<file path="src/rtl/hazard_ctrl.sv">
// Pipeline hazard controller: memory freeze, multi-cycle mul/div stall, branch flush, load-use stall.
// Define HAZARD_PERF_EN to build the saturating stall/flush performance counters.
module hazard_ctrl (
    input  logic        clk,
    input  logic        rst,
    input  logic        imem_req,
    input  logic        imem_resp,
    input  logic        dmem_req,
    input  logic        dmem_resp,
    input  logic        ex_mem_read,
    input  logic [4:0]  ex_rd,
    input  logic [4:0]  id_rs1,
    input  logic [4:0]  id_rs2,
    input  logic        ex_muldiv_start,
    input  logic        muldiv_done,
    input  logic        br_taken,
    output logic        load_pc,
    output logic        load_if_id,
    output logic        load_id_ex,
    output logic        load_ex_mem,
    output logic        load_mem_wb,
    output logic        flush_if_id,
    output logic        flush_id_ex,
    output logic        flush_ex_mem,
    output logic        muldiv_busy,
    output logic [31:0] stall_cycles,
    output logic [31:0] flush_count
);

    typedef enum logic {IDLE, BUSY} state_e;

    state_e state_q, state_d;
    logic   mem_stall;
    logic   load_use;
    logic   md_active;

    always_comb begin
        mem_stall = (imem_req & ~imem_resp) | (dmem_req & ~dmem_resp);
        load_use  = ex_mem_read & (ex_rd != 5'd0) &
                    ((ex_rd == id_rs1) | (ex_rd == id_rs2));
        // A mul/div owns the pipe from the cycle it reaches EX until done.
        md_active = (state_q == BUSY) | ex_muldiv_start;
    end

    always_comb begin
        state_d = state_q;
        case (state_q)
            IDLE: if (ex_muldiv_start & ~muldiv_done & ~mem_stall) state_d = BUSY;
            BUSY: if (muldiv_done & ~mem_stall) state_d = IDLE;
            default: state_d = IDLE;
        endcase
    end

    always_comb begin
        load_pc      = 1'b1;
        load_if_id   = 1'b1;
        load_id_ex   = 1'b1;
        load_ex_mem  = 1'b1;
        load_mem_wb  = 1'b1;
        flush_if_id  = 1'b0;
        flush_id_ex  = 1'b0;
        flush_ex_mem = 1'b0;
        if (rst | mem_stall) begin
            load_pc     = 1'b0;
            load_if_id  = 1'b0;
            load_id_ex  = 1'b0;
            load_ex_mem = 1'b0;
            load_mem_wb = 1'b0;
        end else if (md_active & ~muldiv_done) begin
            // Hold front end; drain older work and feed bubbles into MEM.
            load_pc      = 1'b0;
            load_if_id   = 1'b0;
            load_id_ex   = 1'b0;
            flush_ex_mem = 1'b1;
        end else if (md_active) begin
            // Result handoff cycle: everything advances, nothing flushed.
        end else if (br_taken) begin
            flush_if_id = 1'b1;
            flush_id_ex = 1'b1;
        end else if (load_use) begin
            load_pc     = 1'b0;
            load_if_id  = 1'b0;
            flush_id_ex = 1'b1;
        end
    end

    assign muldiv_busy = ~rst & (state_q == BUSY);

    always_ff @(posedge clk) begin
        if (rst) state_q <= IDLE;
        else     state_q <= state_d;
    end

`ifdef HAZARD_PERF_EN
    logic [31:0] stall_cycles_q, stall_cycles_d;
    logic [31:0] flush_count_q,  flush_count_d;

    always_comb begin
        stall_cycles_d = stall_cycles_q;
        flush_count_d  = flush_count_q;
        if (~load_pc & (stall_cycles_q != 32'hFFFF_FFFF))
            stall_cycles_d = stall_cycles_q + 32'd1;
        if (flush_if_id & (flush_count_q != 32'hFFFF_FFFF))
            flush_count_d = flush_count_q + 32'd1;
    end

    always_ff @(posedge clk) begin
        if (rst) begin
            stall_cycles_q <= 32'd0;
            flush_count_q  <= 32'd0;
        end else begin
            stall_cycles_q <= stall_cycles_d;
            flush_count_q  <= flush_count_d;
        end
    end

    assign stall_cycles = stall_cycles_q;
    assign flush_count  = flush_count_q;
`else
    assign stall_cycles = 32'd0;
    assign flush_count  = 32'd0;
`endif

endmodule

</file>
<file path="config.mk">
export PLATFORM = asap7
export DESIGN_NAME = hazard_ctrl
export DESIGN_NICKNAME = d
export VERILOG_FILES = /design/src/rtl/hazard_ctrl.sv
export SDC_FILE = /design/constraint.sdc
export NUM_CORES = 1
export LEC_CHECK = 0
export BUFFER_PORTS_ARGS = -buffer_cell BUFx3_ASAP7_75t_R
export CAP_MARGIN = 20
export CORE_MARGIN = 0.5
export CORE_UTILIZATION = 34
export CORNER = TC
export CTS_BUF_LIST = BUFx8_ASAP7_75t_R
export DETAILED_ROUTE_END_ITERATION = 8
export GPL_TIMING_DRIVEN = 1
export PLACE_DENSITY_LB_ADDON = 0.15
export SLEW_MARGIN = 20
export SYNTH_ARGS = -nofsm -noshare
export SYNTH_HDL_FRONTEND = slang
export SYNTH_SLANG_ARGS = --single-unit
</file>
<file path="constraint.sdc">
# times in ps, capacitances in fF
create_clock -name clk -period 370 [get_ports clk]
set_input_delay 111 -clock clk [delete_from_list [all_inputs] [get_ports clk]]
set_output_delay 111 -clock clk [all_outputs]
set_load 1 [all_outputs]
</file>
==> metrics.txt, run 1 <==
status finished with violations; violated checks setup timing; routed length per instance 0.982 um; critical path launch point type input port; actual slew at the worst max-slew pin 38.3 ps; row cnt 18; Slew headroom 0.880; HP Start state_q; Final Skew 0 ps; Critical Path RT 259 ps; CP arrival about 270 ps; CTS clk-pin slew, worst paths 0.1 ps; vias roughly 670; period utilisation layout 1.03; synth unique cells 18; leakage power 8.69 nW; die area around 38 sq um; Hold-fix buffers, CTS 0; flops & latches, synth 1; sequential power share 0.127; IO Port Bufs 33; share of total power in the clock network 0; global-route wire length before repair 234 um; Largest Register state_q; starting DRC count in detailed routing 7; FF-to-FF Start state_q; fmax 2.63 GHz; setup slack after layout -10.2 ps; area growth from synthesis to layout 33.0%; final layout net count 158; worst hold path type reg2reg; Crit Path Category in2out; max reg flops 1; cell internal pwr 0.0195 mW; synthesized cell area 8.97 sq um; Avg Inst Size Synth 0.0897 sq um; Area after DPL ~11 sq um; share of cells above drive strength 1 0.389; vias per inst about 4; I/O pin count 98; Vert. Die Dim 6.14 um; DRT antenna net count 0; vias in the first global route 645; global route overflow 0; sequential area share after synthesis 0.0325; DRT Pass-1 Iters 2; IR drop worst, VDD 1.26 mV; Starting Density 0.363; Post-synth top cells BUFx2 (66), XOR2x2 (10), INVx1 (3), NAND2x1 (3), OR5x1 (3); Setup WS pre-CTS -16.5 ps; Synthesis Warnings 1; largest net degree at the start of global routing 7; Gate Count Post-Synth 100; Slew Viols, Final 0; top flop regs state_q (1); Die Wd 6.14 um; leading area contributor after synthesis BUFx2; # setup viols final 2; CP endpoint kind output port; top-area cell type share of the netlist area 0.537; critical path startpoint ex_rd[3]; Max Cap Viol 0; Core ar. 24.7 sq um; synth top area cells BUFx2 (54%), XOR2x2 (18%), OR5x1 (3.9%); DRT Wirelength 164 um; aggregate global-route resource usage 0.0466; detailed placement HPWL 154 um; # DRC 0; switching power share of the total 0.365; Tot Pwr between 0.03 and 0.04 mW; RSZ-0062 raised after global routing true; final hold violations 0; crit path max fanout 3; post-route cell area around 12 sq um; Net Switching 0.0112 mW; post-synthesis async set-or-reset flop share 0; min Tclk post-route 380 ps; combinational share of power 0.873; Synth Flop Type DFFHQNx1; Final Wtd Congestion 0.498; Diodes inserted 0; Clock Latency Late Sink 0.05 ps; count leader, synth BUFx2; Final Core Density 0.483; total power divided by cell area between 2000 and 3000 nW/um^2
## area by class of cell
type | instances | area, sq um
fill | 148 | 12.7
timing repair buffer | 34 | 3.97
multi-input combinational | 27 | 3.57
tie | 64 | 2.80
tap | 36 | 1.05
sequential | 1 | 0.292
inverter | 5 | 0.248
## what timing repair did
action,in CTS,in global routing
pin swaps,9,2
gates resized for setup,19,3
setup buffers,0,0
endpoints found under the setup margin,3,3
## stage by stage
stage	hold WS, ps	TNS, ps	instances
after floorplan	92.4	0	163
after global placement	93.9	-37.4	167
after detailed placement	95.4	-35.8	167
after CTS	95.5	-19.1	167
after global routing	97.6	-30.4	167
final	94.3	-20.4	167
## routing by layer
| metal | up-vias | GRT usage | routed length (um) |
|---|---|---|---|
| M7 | - | 0 | 0 |
| M6 | 0 | 0 | 0 |
| M5 | 0 | 0.0354 | 26 |
| M4 | 51 | 0.0355 | 39 |
| M3 | 110 | 0.0812 | 55 |
| M2 | 260 | 0.0820 | 42 |
| M1 | 250 | - | - |
## final timing paths
path	to	slack (ps)	depth (start not counted)
worst min-delay path	state_q	94	2
worst max-delay path	load_if_id	-10	6
worst max register to register	state_q	235	2
worst min register to register	state_q	94	2
## cell families (layout without fill, tap and decap cells)
kind of cell | Yosys count | after routing | synth area share
flops | 1 | 1 | 0.0325
simple gates | 10 | 10 | 0.107
compound gates | 7 | 7 | 0.112
xor+xnor | 10 | 10 | 0.179
buf+inv | 71 | 39 | 0.564
other cells | 1 | 64 | 0.00488
## power by group through the flow
stage | Sequential (mW) | Combinational (mW) | Clock [mW]
6_report | 0.00390 | 0.0268 | 0
5_1_grt | 0.00392 | 0.0282 | 0
4_1_cts | 0.00391 | 0.0259 | 0
3_5_place_dp | 0.00391 | 0.0236 | 0
3_3_place_gp | 0.00389 | 0.0236 | 0
2_1_floorplan | 0.00385 | 0.0247 | 0
## critical path, cell delays in order
cell and delay (ps):
BUFx12f 13, XOR2x2 25, OR5x1 47, AO21x1 27, OA31x2 27, BUFx3 19
## cells in the final DEF (no fill, tap or decap)
| cell type | Yosys | routed |
|---|---|---|
| TIELOx1 | 1 | 64 |
| BUFx3 | 0 | 24 |
| XOR2x2 | 10 | 10 |
| BUFx6f | 0 | 4 |
| BUFx12f | 0 | 4 |
| INVx1 | 3 | 3 |
| NAND2x1 | 3 | 3 |
| OR5x1 | 3 | 3 |
| INVx2 | 2 | 2 |
| AND3x1 | 2 | 2 |
| BUFx4f | 0 | 2 |
| AOI221x1 | 1 | 1 |
| AND2x2 | 1 | 1 |
| OA21x2 | 1 | 1 |
| AO21x1 | 1 | 1 |
| OA31x2 | 1 | 1 |
| AOI21x1 | 1 | 1 |
| NOR2x1 | 1 | 1 |
| AO221x2 | 1 | 1 |
| OA211x2 | 1 | 1 |
| DFFHQNx1 | 1 | 1 |
No activity file was read; power rests on OpenSTA's default activity.
==> inputs of run 2 (changes only) <==
ABC_AREA = 1   (was not set)
CORE_UTILIZATION = 37   (was 34)
==> run 2 against run 1 <==
- the flow now finishes without violations
- sequential share of layout area decreased by 0.26 points
- utilization down 3.0 points
- final area rose by 12%
- synthesized cell count increased by 24%
- area after synthesis up 26%
- combinational power grew 22%
- power up 19%
- final cell count grew 16%
- sequential power shrank 3%
- flip-flop and latch count is the same
- via count rose by 13%
- fmax increased by 5.1%
- critical endpoint is now load_pc
==> metrics.txt, run 2 <==
status completed; synth unique cells 22; flops & latches, synth 1; starting DRC count in detailed routing 1; critical path launch point type input port; leakage power 8.65 nW; Net Switching 0.0167 mW; leading area contributor after synthesis BUFx2; # setup viols final 0; Final Wtd Congestion 0.507; aggregate global-route resource usage 0.0497; Diodes inserted 0; synthesized cell area ~11 sq um; detailed placement HPWL roughly 190 um; Critical Path RT 259 ps; period utilisation layout 0.978; setup bufs post-CTS 0; total power divided by cell area 2740 nW/um^2; Gate Count Post-Synth 124; Crit Path Category in2out; Hold-fix buffers, CTS 0; top-area cell type share of the netlist area 0.424; top flop regs state_q (1); actual slew at the worst max-slew pin 31.0 ps; Fin Setup TNS 0 ps; row cnt 20; switching power share of the total 0.456; fill cell count 198; sequential area share after synthesis 0.0257; # DRC 0; Core ar. roughly 29 sq um; share of cells above drive strength 1 0.370; worst hold path type reg2reg; die area 42.7 sq um; most frequent cells in the layout TIELOx1 (64), BUFx3 (33), INVx1 (8), NOR2x1 (8), XOR2x2 (8); post-synthesis async set-or-reset flop share 0; Avg Inst Size Synth a little over 0.09 sq um; Slew headroom 0.903; IO Port Bufs 33; Starting Density 0.385; Largest Register state_q; RSZ-0062 raised after global routing false; commonest non-fill, non-tap cell in the layout TIELOx1; Post-synth top cells BUFx2 (66), INVx1 (8), NOR2x1 (8), XOR2x2 (8), XNOR2x2 (7); cell internal pwr about 0.02 mW; Slew Viols, Final 0; Setup WS pre-CTS roughly 7.5 ps; global route overflow 0; DRT Wirelength 182 um; count leader, synth BUFx2; routed length per instance 0.938 um; min Tclk post-route roughly 360 ps; share of total power in the clock network 0; vias per inst 3.92; final hold violations 0; vias in the first global route between 700 and 800; worst hold slack 86.7 ps; DRT Pass-1 Iters 2; final layout net count between 150 and 200; Vert. Die Dim about 6.5 um; Die Wd 6.54 um; CP arrival 251 ps; crit path max fanout 6; global-route wire length before repair 291 um; IR drop worst, VDD 1.26 mV; area growth from synthesis to layout 17.6%; CTS clk-pin slew, worst paths 0.1 ps; Clock Latency Late Sink approximately 0.040 ps; sequential power share 0.103; Hold Path Depth 2; Synthesis Warnings 1; DRT antenna net count 0; max reg flops 1; CTS resizes 0; setup slack after layout 8.15 ps; I/O pin count 98; CP endpoint kind output port; Final Skew 0 ps; fmax 2.76 GHz; largest net degree at the start of global routing 7; vias 761; Synth Flop Type DFFHQNx1; synth top area cells BUFx2 (42%), XOR2x2 (11%), XNOR2x2 (9.9%); combinational share of power 0.897; Worst Reg2Reg Path Length in Cells 4; Max Cap Viol 0
run 2: cell types whose count changed in the layout (fill, tap and decap cells not counted), sizes merged, moves of 2 or more:
cell / before / now
AOI21: 1 / 3
INV: 5 / 12
NAND3: 0 / 3
NOR2: 1 / 9
OAI21: 0 / 2
OR5: 3 / 0
XNOR2: 0 / 7
XOR2: 10 / 8
run 2: area by class of cell:
type | count | area (sq um) | share of cell area
inverter | 12 | 0.598 | 0.0448
multi-input combinational | 44 | 5.60 | 0.420
sequential | 1 | 0.292 | 0.0219
tap | 40 | 1.17 | 0.0874
tie | 64 | 2.80 | 0.210
timing repair buffer | 33 | 2.89 | 0.216
run 2: worst paths after layout:
| kind | slack (ps) | startpoint | endpoint |
|---|---|---|---|
| worst max-delay path | 8 | dmem_resp | load_pc |
| worst min-delay path | 87 | state_q | state_q |
| worst max register to register | 222 | state_q | state_q |
| worst min register to register | 87 | state_q | state_q |
run 2: kinds of logic after synthesis:
| kind of cell | count (synthesis) | synth area share |
|---|---|---|
| AOI/OAI and AO/OA | 8 | 0.0835 |
| other | 1 | 0.00386 |
| buffers and inverters | 78 | 0.477 |
| DFF | 1 | 0.0257 |
| xor gates and xnor gates | 15 | 0.212 |
| and+or+nand+nor | 21 | 0.198 |
run 2: power by group through the flow:
stage | sequential (mW) | clock [mW] | combinational, mW
floorplan | 0.00377 | 0 | 0.0330
CTS | 0.00379 | 0 | 0.0327
global placement | 0.00378 | 0 | 0.0325
global route | 0.00380 | 0 | 0.0346
finish | 0.00378 | 0 | 0.0328
detailed placement | 0.00379 | 0 | 0.0327
run 2: metal layers:
metal  track usage  part of all wire  wire [um]
M5          0.0288              0.12         22
M7               0                 0          0
M2          0.0991              0.31         56
M3          0.0916              0.38         69
M4          0.0261              0.19         34
M6               0                 0          0
run 2: worst max-delay path: stages:
cell and delay [ps]:
BUFx3 13, INVx2 6, AOI22x1 19, AND2x4 30, INVx3 7, AO21x2 27
AOI21x1 16, BUFx3 20
run 2: per-stage QoR:
stage	cells	util	total power, mW	cell area, sq um
CTS	194	0.453	0.0365	13.3
finish	194	0.453	0.0365	13.3
global route	194	0.453	0.0384	13.3
detailed placement	194	0.453	0.0365	13.3
global placement	194	0.453	0.0363	13.3
floorplan	187	-	0.0368	14.1
==> inputs of run 3 (changes only) <==
REMOVE_ABC_BUFFERS = 1   (was not set)
==> run 3 against run 2 <==
- via count up 0.92%
- setup slack better by 1.4 ps
- flip-flop and latch count unchanged
- largest power group unchanged
- fmax up 0.38%
- die area unchanged
- critical path depth down 1
- largest cell class unchanged
- clock skew unchanged
- wire length down 6.0%
==> metrics.txt, run 3 (same netlist as run 2, synthesis figures left out) <==
# setup viols final 0; top flop regs state_q (1); max reg flops 1; IO Port Bufs 33; critical path launch point type input port; Vert. Die Dim ~6.5 um; global-route wire length before repair 266 um; Setup WS pre-CTS between 7 and 8 ps; crit path cell chain BUFx3 -> XOR2x2 -> NOR2x2 -> NAND3x1 -> AOI21x1 -> AOI21x1 -> BUFx3; actual slew at the worst max-slew pin 28.2 ps; Buf/Inv on CP 2; post-route cell area 13.3 sq um; fill cell count 191; IR drop worst, VDD between 1 and 1.5 mV; final hold violations 0; fmax 2.77 GHz; routed length per instance a little under 0.9 um; worst hold path type reg2reg; Hold EP state_q; Crit Path Category in2out; Die Wd 6.54 um; row cnt 20; status completed; CTS resizes 0; commonest non-fill, non-tap cell in the layout TIELOx1; Clock Latency Late Sink 0.05 ps; Final Skew 0 ps; Cell Count, Final, Fillers Out 194; CTS clk-pin slew, worst paths 0.2 ps; period utilisation layout 0.974; # DRC 0; total power divided by cell area 2740 nW/um^2; die area 42.7 sq um; CP delay by family, top buffers and inverters; share of cells above drive strength 1 0.370; final layout net count 181; area growth from synthesis to layout 17.6%; Diodes inserted 0; most frequent cells in the layout TIELOx1 (64), BUFx3 (33), INVx1 (8), NOR2x1 (8), XOR2x2 (8); DRT Pass-1 Iters 1; Hold Path Depth 2; I/O pin count 98; vias 768; Slew headroom 0.912; Hold-fix buffers, CTS 0; vias per inst between 3 and 4; starting DRC count in detailed routing 0; crit path max fanout 4; DRT Wirelength 171 um; dpl cells roughly 190; FF-to-FF Start state_q; setup bufs post-CTS 0; setup slack after layout 9.53 ps; R2R Setup Slk between 200 and 250 ps; detailed placement HPWL 171 um; leakage power 8.65 nW; min Tclk post-route 360 ps; Largest Register state_q; global route overflow 0; Critical Path RT 259 ps; CP arrival 249 ps; Reg-to-Reg End state_q; Starting Density 0.385; Core ar. 29.5 sq um; DRT antenna net count 0; RSZ-0062 raised after global routing false; CP endpoint kind output port; Max Cap Viol 0; vias in the first global route 775; Slowest-stage cell, CP XOR2x2; Final Wtd Congestion between 0.5 and 0.6; aggregate global-route resource usage 0.0455; HP Start state_q; largest net degree at the start of global routing 7; Slew Viols, Final 0; Fin Setup TNS 0 ps; Worst Reg2Reg Path Length in Cells 4; CP peak stage delay 37 ps; Area after DPL about 13 sq um; worst hold slack 87.7 ps
==> run 3: cell counts in the layout (fill, tap and decap cells not counted) <==
No cell type changed its count.
==> run 3: through the flow <==
step / total power, mW / util
2_1_floorplan: 0.0252 / -
3_3_place_gp: 0.0361 / 0.453
3_5_place_dp: 0.0363 / 0.453
4_1_cts: 0.0364 / 0.453
5_1_grt: 0.0384 / 0.453
6_report: 0.0365 / 0.453
==> run 3: power breakdown <==
part           switching, mW  internal (mW)
logic                 0.0165         0.0162
clock network              0              0
registers           0.000156        0.00363
==> run 3: tightest hold or removal path: stages (launching register included) <==
cell	delay (ps)
DFFHQNx1	49
NOR2x1	16
OA211x2	31
==> run 3: area by class of cell <==
type | count | area [sq um] | share of cell area
multi-input combinational | 44 | 5.60 | 0.420
inverter | 12 | 0.598 | 0.0448
sequential | 1 | 0.292 | 0.0219
tie | 64 | 2.80 | 0.210
timing repair buffer | 33 | 2.89 | 0.216
tap | 40 | 1.17 | 0.0874
==> run 3: per-layer routing <==
layer  up-vias  routed length, um  part of all wire  track usage
M1         305                  -                 -            -
M2         314                 56              0.33        0.104
M3         102                 60              0.35       0.0765
M4          47                 31              0.18       0.0180
M5           0                 22              0.13       0.0278
M6           0                  0                 0            0
M7           -                  0                 0            0
==> run 3: worst max path at each step <==
stage / from / depth (start not counted) / to
detailed placement: ex_rd[3] / 7 / load_if_id
CTS: ex_rd[3] / 7 / load_if_id
global placement: ex_rd[3] / 7 / load_pc
global route: ex_rd[3] / 7 / load_if_id
floorplan: dmem_resp / 6 / load_if_id
finish: ex_rd[3] / 7 / load_if_id
